[src/rtl/adpll_error_monitor.sv]
// ADPLL phase-error monitor: running min/max/count stats, lock detection with
// hysteresis, and a one-shot capture buffer drained over a valid/ready port.
module adpll_error_monitor #(
    parameter int ERR_WIDTH   = 8,
    parameter int DEPTH       = 16,
    parameter int LOCK_THRESH = 4,
    parameter int LOCK_COUNT  = 32,
    parameter int CNT_WIDTH   = 16
) (
    input  logic                 fpga_clk_i,
    input  logic                 reset_ni,
    input  logic                 enable_i,
    input  logic                 sample_i,
    input  logic [ERR_WIDTH-1:0] error_i,
    input  logic                 clear_stats_i,
    input  logic                 arm_i,
    input  logic                 rd_ready_i,
    output logic                 rd_valid_o,
    output logic [ERR_WIDTH-1:0] rd_data_o,
    output logic                 busy_o,
    output logic                 capture_done_o,
    output logic                 locked_o,
    output logic                 stats_valid_o,
    output logic [ERR_WIDTH-1:0] err_min_o,
    output logic [ERR_WIDTH-1:0] err_max_o,
    output logic [CNT_WIDTH-1:0] sample_count_o
);
    localparam int PW = $clog2(DEPTH);
    localparam logic [ERR_WIDTH-1:0] ERR_POS_MAX = {1'b0, {(ERR_WIDTH-1){1'b1}}};
    localparam logic [ERR_WIDTH-1:0] ERR_NEG_MAX = {1'b1, {(ERR_WIDTH-1){1'b0}}};
    localparam logic [ERR_WIDTH+1:0] THR_IN  = (ERR_WIDTH+2)'(LOCK_THRESH);
    localparam logic [ERR_WIDTH+1:0] THR_OUT = (ERR_WIDTH+2)'(2 * LOCK_THRESH);
    localparam logic [7:0] RUN_MAX = 8'(LOCK_COUNT);
    localparam logic [PW-1:0] LAST = PW'(DEPTH - 1);

    typedef enum logic [1:0] {IDLE, FILL, DRAIN} state_t;

    state_t                state;
    logic [PW-1:0]         wr_ptr;
    logic [PW-1:0]         rd_ptr;
    logic [7:0]            run_cnt;
    logic [ERR_WIDTH-1:0]  mem [DEPTH];

    logic                  accept;
    logic [ERR_WIDTH-1:0]  abs_err;
    logic [ERR_WIDTH+1:0]  abs_ext;

    assign accept  = sample_i & enable_i;
    // Unsigned magnitude: the most negative code maps to 2^(ERR_WIDTH-1) exactly.
    assign abs_err = error_i[ERR_WIDTH-1] ? -error_i : error_i;
    assign abs_ext = {2'b00, abs_err};

    always_ff @(posedge fpga_clk_i) begin
        if (!reset_ni || clear_stats_i) begin
            err_min_o      <= ERR_POS_MAX;
            err_max_o      <= ERR_NEG_MAX;
            sample_count_o <= '0;
            stats_valid_o  <= 1'b0;
        end else if (accept) begin
            if ($signed(error_i) < $signed(err_min_o)) err_min_o <= error_i;
            if ($signed(error_i) > $signed(err_max_o)) err_max_o <= error_i;
            if (sample_count_o != '1) sample_count_o <= sample_count_o + CNT_WIDTH'(1);
            stats_valid_o <= 1'b1;
        end
    end

    always_ff @(posedge fpga_clk_i) begin
        if (!reset_ni) begin
            run_cnt  <= '0;
            locked_o <= 1'b0;
        end else if (accept) begin
            if (abs_ext <= THR_IN) begin
                if (run_cnt < RUN_MAX) run_cnt <= run_cnt + 8'd1;
                if (run_cnt >= RUN_MAX - 8'd1) locked_o <= 1'b1;
            end else begin
                // Middle band resets the run but keeps an existing lock.
                run_cnt <= '0;
                if (abs_ext > THR_OUT) locked_o <= 1'b0;
            end
        end
    end

    always_ff @(posedge fpga_clk_i) begin
        if (state == FILL && accept) mem[wr_ptr] <= error_i;
    end

    always_ff @(posedge fpga_clk_i) begin
        if (!reset_ni) begin
            state          <= IDLE;
            wr_ptr         <= '0;
            rd_ptr         <= '0;
            rd_valid_o     <= 1'b0;
            rd_data_o      <= '0;
            busy_o         <= 1'b0;
            capture_done_o <= 1'b0;
        end else begin
            capture_done_o <= 1'b0;
            case (state)
                IDLE: begin
                    if (arm_i) begin
                        state  <= FILL;
                        wr_ptr <= '0;
                        busy_o <= 1'b1;
                    end
                end
                FILL: begin
                    if (accept) begin
                        wr_ptr <= wr_ptr + PW'(1);
                        if (wr_ptr == LAST) begin
                            // Entry 0 was written long before the last one lands.
                            state      <= DRAIN;
                            rd_ptr     <= '0;
                            rd_valid_o <= 1'b1;
                            rd_data_o  <= mem[0];
                        end
                    end
                end
                DRAIN: begin
                    if (rd_ready_i) begin
                        rd_ptr <= rd_ptr + PW'(1);
                        if (rd_ptr == LAST) begin
                            rd_valid_o     <= 1'b0;
                            capture_done_o <= 1'b1;
                            busy_o         <= 1'b0;
                            state          <= IDLE;
                        end else begin
                            rd_data_o <= mem[rd_ptr + PW'(1)];
                        end
                    end
                end
                default: state <= IDLE;
            endcase
        end
    end
endmodule

[config.mk]
export PLATFORM = asap7
export DESIGN_NAME = adpll_error_monitor
export DESIGN_NICKNAME = d
export VERILOG_FILES = /design/src/rtl/adpll_error_monitor.sv
export SDC_FILE = /design/constraint.sdc
export NUM_CORES = 1
export LEC_CHECK = 0
export ABC_AREA = 0
export BUFFER_PORTS_ARGS = -buffer_cell BUFx4_ASAP7_75t_R
export CAP_MARGIN = 20
export CORE_MARGIN = 1
export CORE_UTILIZATION = 50
export CORNER = BC
export CTS_CLUSTER_SIZE = 16
export DETAILED_ROUTE_END_ITERATION = 6
export PLACE_DENSITY = 0.76
export SKIP_LAST_GASP = 1
export SYNTH_ARGS = -nofsm -noshare
export SYNTH_HDL_FRONTEND = slang
export SYNTH_SLANG_ARGS = --single-unit
[constraint.sdc]
# times in ps, capacitances in fF
create_clock -name fpga_clk_i -period 360 [get_ports fpga_clk_i]
set_input_delay 54 -clock fpga_clk_i [delete_from_list [all_inputs] [get_ports fpga_clk_i]]
set_output_delay 54 -clock fpga_clk_i [all_outputs]
set_load 0.5 [all_outputs]
; ---- Word level (Yosys, flattened, before mapping)
; Memory sizes are Yosys's and may differ from the RTL's.
; Index checks and enable logic that the tools add are counted.
[classes]
n_shift = 0
div_mod_pow = 0
n_reduce_logical = 20
n_eq_ne = 13
order_cmp = 6
n_addsub = 5
muxes = 34
n_bitwise = 1
n_mul = 0
[ops]
columns = operator, count
row1 = $mux 8, 7
row2 = $mux 4, 5
row3 = $add 16x1->16 const B, 1
row4 = $ne 16x16->1 const B, 1
row5 = $pmux 4 s2, 2
row6 = $pmux 8 s2, 1
row7 = $reduce_and 5->1, 3
row8 = $mux 1, 11
row9 = $mux 2, 5
row10 = $ne 2x2->1 const B, 5
row11 = $reduce_and 3->1, 3
row12 = $add 4x1->4 const B, 2
row13 = $add 8x1->8 const B, 1
row14 = $eq 4x4->1 const B, 2
row15 = $ge 8x5->1 const B, 1
row16 = $gt 8x4->1 const B, 1
row17 = $gt 8x8->1, 1
row18 = $le 8x3->1 const B, 1
row19 = $lt 8x6->1 const B, 1
row20 = $lt 8x8->1, 1
row21 = $neg 8->8, 1
row22 = $reduce_and 2->1, 4
row23 = $reduce_and 4->1, 2
row24 = $reduce_bool 2->1, 4
row25 = 10 further kinds, 13
[word_totals]
mem_count = 1
output_inout_bits = 45
latchBits = 0
ff_bits = 63
inputBits = 15
mem_bits_ro = 0
ramBits = 128
elab_cells = 93
[memory_table]
columns = memory, depth, width, read_ports, rd_ports_with_merged_regs, wr, line
row1 = mem, 16, 8, 2, 0, 1, 42  ; logic [ERR_WIDTH-1:0] mem [DEPTH];

; ---- Depth between registers and ports, before layout
; Gate-level depths: netlist of the first run.
[depth]
word_depth = 5
depth_mapped = 8
depth_no_buf = 6

; ---- Worst setup path before layout of the first run
; OpenSTA, ideal clock, no wires.
[synth_path]
kind = input-to-reg
from = in error_i[7]
to = reg run_cnt[0]
n_path_buf = 1
t_arrival_ps = 218.6
setup_slack_ps = 126.3
t_required_ps = 344.9
setup_ps = 15.1
cell_stages = 7
cell_sequence = BUFx2 -> XOR2x2 -> AO32x1 -> AOI221x1 -> AND2x4 -> AND5x1 -> OA21x2
[synth_between]
elab_chain_cells = 5
elab_cells_between_ends = 6
cone_classes = add/sub (1) / order compare (1) / eq/ne (1) / mux (2) / reduce/logical (1)
[synth_lines]
columns = item, line
row1 = "start, declared", 14  ; input logic [ERR_WIDTH-1:0] error_i,
row2 = $neg 8->8, 50  ; assign abs_err = error_i[ERR_WIDTH-1] ? -error_i : error_i;
row3 = $mux 8 *, 50
row4 = $le 8x3->1 *, 72  ; if (abs_ext <= THR_IN) begin
row5 = $ne 2x1->1 (no line), -
row6 = $reduce_and 2->1 (no line), -
row7 = "end signal, assigned", 73  ; if (run_cnt < RUN_MAX) run_cnt <= run_cnt + 8'd1;
row8 = "end, declared", 41  ; logic [7:0] run_cnt;
; Every way passes the cells marked *; elsewhere a longest branch is shown, timed or not.
; A chain may end at the register's enable or synchronous reset.

; ---- Worst setup path in the final report of the first run
[layout_path]
from = reg rd_ptr[1]
to = reg rd_data_o[0]
[layout_between]
elab_chain_cells = 5
elab_cells_between_ends = 8
cone_classes = add/sub (1) / eq/ne (2) / mux (3) / reduce/logical (1) / memory (1)
[layout_lines]
columns = item, line
row1 = "start, declared", 40  ; logic [PW-1:0] rd_ptr;
row2 = "start signal, assigned", 120  ; rd_ptr <= rd_ptr + PW'(1);
row3 = $add 4x1->4, 127  ; rd_data_o <= mem[rd_ptr + PW'(1)];
row4 = $mem_v2 16x8, -
row5 = $mux 8, 121  ; if (rd_ptr == LAST) begin
row6 = $mux 8, 119  ; if (rd_ready_i) begin
row7 = $pmux 8 s2, 98  ; case (state)
row8 = "end signal, assigned", 114  ; rd_data_o <= mem[0];
row9 = "end signal, assigned", 127
row10 = "end, declared", 19  ; output logic [ERR_WIDTH-1:0] rd_data_o,
; Parallel ways exist; a longest one is shown, timed or not. The select of a mux whose other input is x is not followed.

==> impl_metrics.tcl, run 1 <==
set metrics [dict create \
    outcome "finished, final reports clean" \
    die_h_um 18.41 \
    cts_setup_buffers 0 \
    cts_tree "built" \
    drt_pass1_iterations 4 \
    first_iter_violations 224 \
    syn_area_um2 134.7 \
    die_x_um 18.41 \
    antenna_cells 0 \
    setup_viol 0 \
    boundaryPins 60 \
    min_path_type "input pin to register" \
    comb_power_share_pct 7.8 \
    p_per_area_nw_per_um2 11540 \
    fillers 1347 \
    fmax_mhz 3572 \
    portBuffers 59 \
    cellLeakagePower_nw 99.12 \
    synth_cell_types 40 \
    start_kind "register" \
    grt_pass1_wl_um 4175 \
    p_total_mw 1.679 \
    hold_depth 2 \
    vias_per_cell 7.773 \
    drc_errors 0 \
    cts_hold_buf 0 \
    netlist_instances 1044 \
    syn_to_final_growth_pct 8.009 \
    crit_family "compound AO/OA/AOI/OAI gates" \
    grt_remaining_overflow 0 \
    yosys.area.top_type_share_pct 41.34 \
    synthFlopType "DFFHQNx1" \
    clkTransAtPathRegs_ps 14 \
    path_buf_inv 1 \
    rsz0062_at_grt "false" \
    drive_above_1_share_pct 29.36 \
    power.internal_mw 1.266 \
    wl_per_cell_um 2.234 \
    r2r_cells 7 \
    regToRegSetupSlack_ps 80 \
    cts_buffers 17 \
    ys_warn_count 1 \
    hold_violations 0 \
    grtUsageTotal_pct 9.419 \
    reg2reg_to "rd_data_o[0]" \
    worst_pin_slew_ps 128.5 \
    p_seq_share_pct 50.5 \
    hpwl_um 1819 \
    final_nets 1075 \
    finalCriticalPeriod_ps 279.9 \
    crit_slowest_cell "DFFHQNx2" \
    clkSinkCount 191 \
    synth_async_sr_flop_share_pct 0 \
    ant_nets 0 \
    cts_root_buffer "BUFx4" \
    grt_max_degree 60 \
    grt_pass1_vias 8218 \
    rows 60 \
    reg2reg_from "rd_ptr[1]" \
    crit_required_ps 415 \
    synth_area_leaders "DFFHQNx1 (41%), AO21x1 (8.1%), NOR2x1 (6.9%)" \
    drv_cap 0 \
    synth_top_area_cell "DFFHQNx1" \
    clock_path_buffers 2 \
    place_congestion 0.5770 \
    fp.dieArea_um2 339.1 \
    layout_commonest_cell "DFFHQNx1" \
    cp.depth 7 \
    core-area_um2 265.1 \
    cp_max_fo 59 \
    hold_end "run_cnt[4]" \
    tns_ps 0 \
    wirelength_um 2665 \
    critPathKind "register to register" \
    cp_data_arrival_time_ps 335 \
    slew_headroom_pct 59.85 \
    clock-skew-final_ps 5.516 \
    start_util_pct 50.83 \
    synth_fp_nets 1059 \
    final_cell_mix "DFFHQNx1 (190), AO21x1 (125), NOR2x1 (107)" \
    cts_resized 0 \
    hp-start "reset_ni" \
    cp-end-kind "register" \
    finalMaxSlewViolations 0 \
    finalCritPeriodShare_pct 77.76 \
    p_clk_share_pct 41.6 \
    insertion_delay_ps 66 \
    num_vias 9273 \
    synth_area_per_cell_um2 0.1290 \
    p_switching_mw 0.4133 \
    cp_slowest_stage_delay_ps 71 \
    p_sw_share_pct 24.62 \
    worstPathCellList "BUFx6f, AND2x2, AO211x2, OA211x2, AOI21x1, AO221x1, AO32x1" \
    ys_seq_elements 191 \
    ys_seq_area_share_pct 41.34 \
    irDropWorstVdd_mv 6.793 \
    htree_levels 4 \
]
-- worst max path at each step --
stage,startpoint,to,slack [ps]
4_1_cts,state[0],mem[5][1],96
6_report,rd_ptr[1],rd_data_o[0],80
2_1_floorplan,error_i[7],run_cnt[0],126
3_3_place_gp,error_i[1],run_cnt[0],84
5_1_grt,rd_ptr[1],rd_data_o[6],74
3_5_place_dp,error_i[1],run_cnt[0],81
-- worst register-to-register path: cells and delay by family (launching register included) --
kind	cells	stage delay (ps)
buffers and inverters	1	37
and+or+nand+nor	1	67
AOI/OAI and AO/OA	5	97
DFF	1	71
-- kinds of logic after synthesis --
group / share of synthesized area (%)
xor gates and xnor gates: 2.024
and+or+nand+nor: 21.36
buffers and inverters: 6.970
AOI/OAI and AO/OA: 28.20
DFF: 41.34
adders and majority gates: 0.09740
-- through the flow --
step	setup slack [ps]	cell area, µm²	std cells	hold WS, ps	utilization [%]
floorplan	126.3	134.7	1044	34.35	-
global placement	83.94	139.7	1161	35.29	52.72
detailed placement	81.48	139.7	1161	35.97	52.72
CTS	95.59	145.5	1193	19.55	54.90
global route	74.14	145.5	1193	19.85	54.90
finish	80.08	145.5	1193	21.20	54.90
-- area by class of cell --
type / count / area (µm²) / share of cell area [%]
sequential: 191 / 55.71 / 38.29
clock inverter: 11 / 1.341 / 0.9218
tap: 120 / 3.499 / 2.405
clock buffer: 21 / 4.432 / 3.046
inverter: 98 / 4.316 / 2.966
multi-input combinational: 688 / 69.63 / 47.86
timing repair buffer: 64 / 6.576 / 4.519
-- synth_stat cells, types with 9 or more instances --
cell type	number
AND2x2	44
AND3x1	32
AO21x1	125
AO32x1	21
AOI211x1	9
AOI21x1	19
BUFx2	54
BUFx3	13
DFFHQNx1	191
INVx1	96
NAND2x1	75
NOR2x1	107
OA211x2	30
OA21x2	88
OAI21x1	15
OR2x2	11
OR3x1	30
XNOR2x2	10
-- power by group through the flow --
| stage | clock [mW] | sequential [mW] | combinational (mW) |
|---|---|---|---|
| floorplan | 0 | 0.872 | 0.110 |
| global placement | 0 | 0.876 | 0.130 |
| detailed placement | 0 | 0.876 | 0.131 |
| CTS | 0.702 | 0.849 | 0.131 |
| global route | 0.724 | 0.849 | 0.137 |
| finish | 0.699 | 0.848 | 0.131 |
-- layer usage --
layer  track usage [%]  wire length (µm)
M4               2.772               252
M3               18.50              1279
M7                   0                 0
M2               23.14              1087
M5               1.685                46
M6                   0                 0
-- registers in the layout, indices dropped and copies added, names as in the netlist, 2 cells and up --
| name | count |
|---|---|
| state | 2 |
| rd_ptr | 4 |
| err_max_o | 8 |
| sample_count_o | 16 |
| wr_ptr | 4 |
| err_min_o | 8 |
| run_cnt | 8 |
| mem | 128 |
| rd_data_o | 8 |
(Power assumes the default switching activity.)
==> inputs of run 2 (changes only) <==
--- a/config.mk
+++ b/config.mk
@@ -5,7 +5,7 @@
 export SDC_FILE = /design/constraint.sdc
 export NUM_CORES = 1
 export LEC_CHECK = 0
-export ABC_AREA = 0
+export ABC_AREA = 1
 export BUFFER_PORTS_ARGS = -buffer_cell BUFx4_ASAP7_75t_R
 export CAP_MARGIN = 20
 export CORE_MARGIN = 1
@@ -13,7 +13,7 @@
 export CORNER = BC
 export CTS_CLUSTER_SIZE = 16
 export DETAILED_ROUTE_END_ITERATION = 6
-export PLACE_DENSITY = 0.76
+export PLACE_DENSITY = 0.78
 export SKIP_LAST_GASP = 1
 export SYNTH_ARGS = -nofsm -noshare
 export SYNTH_HDL_FRONTEND = slang
==> constraint.sdc (replaced) <==
# times in ps, capacitances in fF
create_clock -name fpga_clk_i -period 234 [get_ports fpga_clk_i]
set_input_delay 35.1 -clock fpga_clk_i [delete_from_list [all_inputs] [get_ports fpga_clk_i]]
set_output_delay 35.1 -clock fpga_clk_i [all_outputs]
set_load 0.5 [all_outputs]
==> impl_metrics.tcl, run 2 <==
set metrics [dict create \
    tns_ps 0 \
    htree_levels 4 \
    core-area_um2 284.7 \
    wl_per_cell_um 2.114 \
    crit_family "simple AND/OR/NAND/NOR gates" \
    start_util_pct 51.19 \
    drt_pass1_iterations 3 \
    cp_max_fo 9 \
    boundaryPins 60 \
    ys_warn_count 1 \
    antenna_cells 0 \
    cts_root_buffer "BUFx4" \
    p_switching_mw 0.6924 \
    p_sw_share_pct 25.14 \
    final_nets 1261 \
    dpl-instance-area_um2 155.2 \
    yosys.area.top_type_share_pct 38.21 \
    fmax_mhz 4718 \
    portBuffers 59 \
    wirelength_um 2923 \
    p_seq_share_pct 48.9 \
    clock_path_buffers 2 \
    setup_viol 0 \
    cts_tree "built" \
    drv_cap 0 \
    die_h_um 19.07 \
    grt_pass1_vias 8747 \
    drive_above_1_share_pct 24.38 \
    finalCritPeriodShare_pct 90.57 \
    irDropWorstVdd_mv 7.501 \
    p_per_area_nw_per_um2 17040 \
    m2Wirelength_um 1202 \
    cp.depth 8 \
    m4_length_um 267 \
    comb_power_share_pct 11.2 \
    cp-end-kind "register" \
    grt_max_degree 21 \
    clkTransAtPathRegs_ps 17 \
    start_kind "register" \
    p_clk_share_pct 39.9 \
    die_x_um 19.07 \
    grt_remaining_overflow 0 \
    syn_area_um2 145.8 \
    outcome "finished, final reports clean" \
    place_congestion 0.6145 \
    hold_depth 3 \
    synth_top_area_cell "DFFHQNx1" \
    synth_async_sr_flop_share_pct 0 \
    critPathKind "register to register" \
    first_iter_violations 171 \
    stdcell_area_um2 161.6 \
    ys_seq_area_share_pct 38.21 \
    num_vias 9858 \
    layout_commonest_cell "DFFHQNx1" \
    crit_required_ps 283 \
    finalMaxSlewViolations 0 \
    netlist_instances 1168 \
    worstPathCellList "NOR2x2, BUFx3, NOR2x1, NAND2x1, AOI22x1, OAI21x1, OAI21x1, AOI21x1" \
    vias_per_cell 7.128 \
    top_layer_used "M5" \
    slew_headroom_pct 74.11 \
    wl_m3_um 1407 \
    syn_to_final_growth_pct 10.86 \
    yosysMostFrequentCell "DFFHQNx1" \
    insertion_delay_ps 65 \
    cts_setup_buffers 0 \
    crit_slowest_cell "DFFHQNx1" \
    synth_cell_types 37 \
    cp_common_cell "OAI21x1" \
    synth_area_leaders "DFFHQNx1 (38%), NAND2x1 (9.3%), NOR2x1 (9.1%)" \
    grt_pass1_wl_um 4559 \
    fp.dieArea_um2 363.8 \
    largest_reg_flops 128 \
    rsz0062_at_grt "false" \
    synth_top_cells_by_count "DFFHQNx1 (191), NAND2x1 (155), NOR2x1 (152)" \
    top_register "mem" \
    path_buf_inv 1 \
    worst_pin_slew_ps 82.86 \
    drc_errors 0 \
    clkSinkCount 191 \
    synth_fp_nets 1183 \
    cellLeakagePower_nw 109.6 \
    clock-skew-final_ps 5.540 \
    finalCriticalPeriod_ps 211.9 \
    cp_data_arrival_time_ps 261 \
    synthFlopType "DFFHQNx1" \
    grtUsageTotal_pct 9.936 \
    reg_top3 "mem: 128 flops, sample_count_o: 16 flops" \
    rows 62 \
    cts_buffers 17 \
    final_cell_mix "DFFHQNx1 (191), NAND2x1 (155), NOR2x1 (152)" \
    ys_seq_elements 191 \
    ant_nets 0 \
    min_path_type "input pin to register" \
    hpwl_um 2176 \
    power.internal_mw 2.061 \
    cp_slowest_stage_delay_ps 51 \
    r2r_cells 8 \
    synth_area_per_cell_um2 0.1248 \
    hold_violations 0 \
]
==> run 2: per-stage QoR <==
step                      utilization [%]  worst slack, ps  hold slack (ps)  std cells  power [mW]
after floorplan                         -            24.70            34.91       1168       1.646
after CTS                           56.75            25.75            2.766       1383       2.760
after detailed placement            54.51            22.98            36.35       1341       1.692
after global placement              54.51            25.27            35.98       1341       1.692
after global routing                56.75            18.23            4.828       1383       2.809
final                               56.75            22.06            5.229       1383       2.754
==> run 2: what timing repair did <==
action,in CTS,in global routing
hold buffers,10,0
resized for setup,0,0
hold endpoints to repair,32,0
==> run 2: path summary, 6_finish.rpt <==
kind | startpoint | to | slack [ps]
min reg2reg | run_cnt[7] | run_cnt[7] | 37
max | rd_ptr[1] | rd_data_o[5] | 22
max reg2reg | rd_ptr[1] | rd_data_o[5] | 22
min | reset_ni | capture_done_o | 5
==> run 2: area by class of cell <==
class	count	area, µm²
inverter	163	7.421
timing repair buffer	122	11.74
clock inverter	9	0.8165
clock buffer	23	4.855
tap	124	3.616
fill	1435	123.1
multi-input combinational	751	77.46
sequential	191	55.70
==> run 2: cell families after synthesis <==
| kind of cell | count (synthesis) | share of synthesized area, % |
|---|---|---|
| AND/OR/NAND/NOR | 395 | 25.86 |
| AO/OA/AOI/OAI | 341 | 25.68 |
| flip-flops | 191 | 38.21 |
| buffers and inverters | 226 | 8.652 |
| XOR/XNOR | 13 | 1.430 |
| adder cells (fa/ha/maj) | 2 | 0.1800 |
==> run 2: power groups by stage <==
stage	logic (mW)	clock network [mW]	registers, mW
after floorplan	0.259	0	1.39
after global placement	0.303	0	1.39
after detailed placement	0.304	0	1.39
after CTS	0.309	1.10	1.35
after global routing	0.322	1.14	1.35
final	0.308	1.10	1.35
==> run 2: worst reg2reg max path, delay by kind of cell, from the launching register on <==
kind / cells / stage delay (ps)
DFF: 1 / 51
AOI/OAI and AO/OA: 4 / 43
and+or+nand+nor: 3 / 79
buffers and inverters: 1 / 24
==> run 2: metal layers <==
layer	vias up	GRT usage, %
M6	0	0
M5	0	1.928
M7	-	0
M4	62	2.513
M1	3913	-
M2	5336	24.59
M3	547	19.37
==> inputs of run 3 (changes only) <==
--- a/config.mk
+++ b/config.mk
@@ -9,11 +9,11 @@
 export BUFFER_PORTS_ARGS = -buffer_cell BUFx4_ASAP7_75t_R
 export CAP_MARGIN = 20
 export CORE_MARGIN = 1
-export CORE_UTILIZATION = 50
+export CORE_UTILIZATION = 55
 export CORNER = BC
 export CTS_CLUSTER_SIZE = 16
 export DETAILED_ROUTE_END_ITERATION = 6
-export PLACE_DENSITY = 0.78
+export PLACE_DENSITY = 0.84
 export SKIP_LAST_GASP = 1
 export SYNTH_ARGS = -nofsm -noshare
 export SYNTH_HDL_FRONTEND = slang
==> constraint.sdc (replaced) <==
# times in ps, capacitances in fF
create_clock -name fpga_clk_i -period 170 [get_ports fpga_clk_i]
set_input_delay 25.5 -clock fpga_clk_i [delete_from_list [all_inputs] [get_ports fpga_clk_i]]
set_output_delay 25.5 -clock fpga_clk_i [all_outputs]
set_load 0.5 [all_outputs]
==> impl_metrics.tcl, run 3 (synthesis gave the netlist of run 2 again) <==
set metrics [dict create \
    outcome "complete, but fails checks" \
    violations "setup timing" \
    worstPathCellList "NOR2x1, AND3x4, NAND2x2, INVx3, AOI21x1, BUFx6f, INVx4, NOR2x2, NAND2x1, AOI21x1" \
    drv_cap 0 \
    reg2reg_to "sample_count_o[15]" \
    die_h_um 18.28 \
    final_nets 1444 \
    stdcell_area_um2 188.8 \
    drive_above_1_share_pct 41.82 \
    min_path_type "input pin to register" \
    portBuffers 59 \
    fmax_mhz 5204 \
    reg2reg_from "sample_count_o[1]" \
    largest_reg_flops 128 \
    p_per_area_nw_per_um2 20280 \
    boundaryPins 60 \
    p_clk_share_pct 37.6 \
    m2Wirelength_um 1220 \
    dp.cells 1431 \
    wl_per_cell_um 2.353 \
    tns_ps -1045 \
    final_cell_mix "DFFHQNx1 (190), BUFx3 (176), NOR2x1 (128)" \
    finalMaxSlewViolations 0 \
    rows 59 \
    start_kind "register" \
    htree_levels 4 \
    worst_slack_ps -22.15 \
    p_seq_share_pct 48.4 \
    slew_headroom_pct 83.35 \
    comb_power_share_pct 14.0 \
    power.internal_mw 2.759 \
    p_total_mw 3.828 \
    hp-start "error_i[6]" \
    grt_max_degree 21 \
    m4_length_um 425 \
    critPathKind "register to register" \
    die_x_um 18.28 \
    top_register "mem" \
    num_vias 11300 \
    place_congestion 0.5772 \
    regToRegSetupSlack_ps -22 \
    cp_max_fo 5 \
    core-area_um2 258.1 \
    grtUsageTotal_pct 11.96 \
    vias_per_cell 7.242 \
    drc_errors 0 \
    cts_buffers 17 \
    crit_slowest_cell "DFFHQNx1" \
    r2r_cells 10 \
    syn_to_final_growth_pct 29.51 \
    p_sw_share_pct 27.92 \
    start_util_pct 56.49 \
    crit_family "simple AND/OR/NAND/NOR gates" \
    cp_data_arrival_time_ps 243 \
    grt_pass1_wl_um 5224 \
    drt_pass1_iterations 4 \
    dpl-instance-area_um2 166.8 \
    first_iter_violations 180 \
    layout_commonest_cell "DFFHQNx1" \
    clkTransAtPathRegs_ps 17 \
    cp-end-kind "register" \
    wirelength_um 3670 \
    clock-skew-final_ps 5.904 \
    setup_viol 148 \
    cts_root_buffer "BUFx4" \
    hold_depth 3 \
    p_switching_mw 1.069 \
    irDropWorstVdd_mv 12.41 \
    stdcell_count 1560 \
    grt_pass1_vias 10300 \
    wl_m3_um 1965 \
    clock_path_buffers 2 \
    clkSinkCount 191 \
    cellLeakagePower_nw 144.9 \
    path_buf_inv 3 \
    hpwl_um 2229 \
    crit_required_ps 221 \
    hold_end "mem[2][6]" \
    cts_tree "built" \
    cp_common_cell "AOI21x1" \
    ant_nets 0 \
    cp_slowest_stage_delay_ps 43 \
    finalCriticalPeriod_ps 192.1 \
    hold_violations 0 \
    rsz0062_at_grt "true" \
    fp.dieArea_um2 334.1 \
    finalCritPeriodShare_pct 113.0 \
    reg_top3 "mem: 128 flops, sample_count_o: 16 flops" \
    antenna_cells 0 \
    worst_pin_slew_ps 53.28 \
    insertion_delay_ps 66 \
    grt_remaining_overflow 0 \
]
## run 3: worst max-delay path by stage
stage                     depth (start not counted)                  to         startpoint  slack [ps]
after detailed placement                          9        rd_data_o[2]          rd_ptr[1]         -21
after global routing                              8        rd_data_o[0]          rd_ptr[0]         -27
after CTS                                         9        rd_data_o[4]          rd_ptr[1]         -20
final                                            10  sample_count_o[15]  sample_count_o[1]         -22
after global placement                            9        rd_data_o[2]          rd_ptr[1]         -19
after floorplan                                   8   sample_count_o[2]  sample_count_o[1]         -30
## run 3: what timing repair did
item	in CTS	in global routing
hold endpoints to repair	7	0
resized for setup	67	99
hold buffers	3	0
gates cloned	14	3
endpoints found under the setup margin	157	193
pin swaps	54	46
setup buffers	47	32
## run 3: cell type report
cell class | count | area (µm²)
fillers | 956 | 69.28
clock inverters | 13 | 2.464
inverters | 163 | 8.106
well taps | 118 | 3.441
clock buffers | 19 | 3.835
repair buffers | 296 | 30.84
flip-flops and latches | 191 | 55.71
multi-input cells | 760 | 84.39
## run 3: tightest hold or removal path, delay by kind of cell
kind | cells | cell delay (ps)
buffers and inverters | 2 | 38
AOI/OAI and AO/OA | 1 | 17
## run 3: metrics by stage
stage | util, % | hold slack, ps | setup slack [ps]
floorplan | - | 34.85 | -30.47
global placement | 64.62 | 36.00 | -19.04
detailed placement | 64.62 | 36.55 | -21.31
CTS | 70.28 | 1.404 | -19.84
global route | 73.15 | -0.05834 | -26.93
finish | 73.15 | 2.551 | -22.15
## run 3: routing by layer
layer | vias up | GRT usage (%) | share of wire (%)
M4 | 66 | 2.916 | 12
M3 | 797 | 25.87 | 54
M6 | 0 | 0 | 0.027
M7 | - | 0 | 0
M5 | 2 | 2.023 | 1.5
M1 | 4281 | - | -
M2 | 6151 | 27.00 | 33
## run 3: power by group through the flow
stage          sequential, mW  clock, mW  combinational (mW)
6_report                 1.85       1.44               0.535
4_1_cts                  1.85       1.44               0.506
5_1_grt                  1.85       1.48               0.553
2_1_floorplan            1.91          0               0.375
3_5_place_dp             1.91          0               0.478
3_3_place_gp             1.91          0               0.473
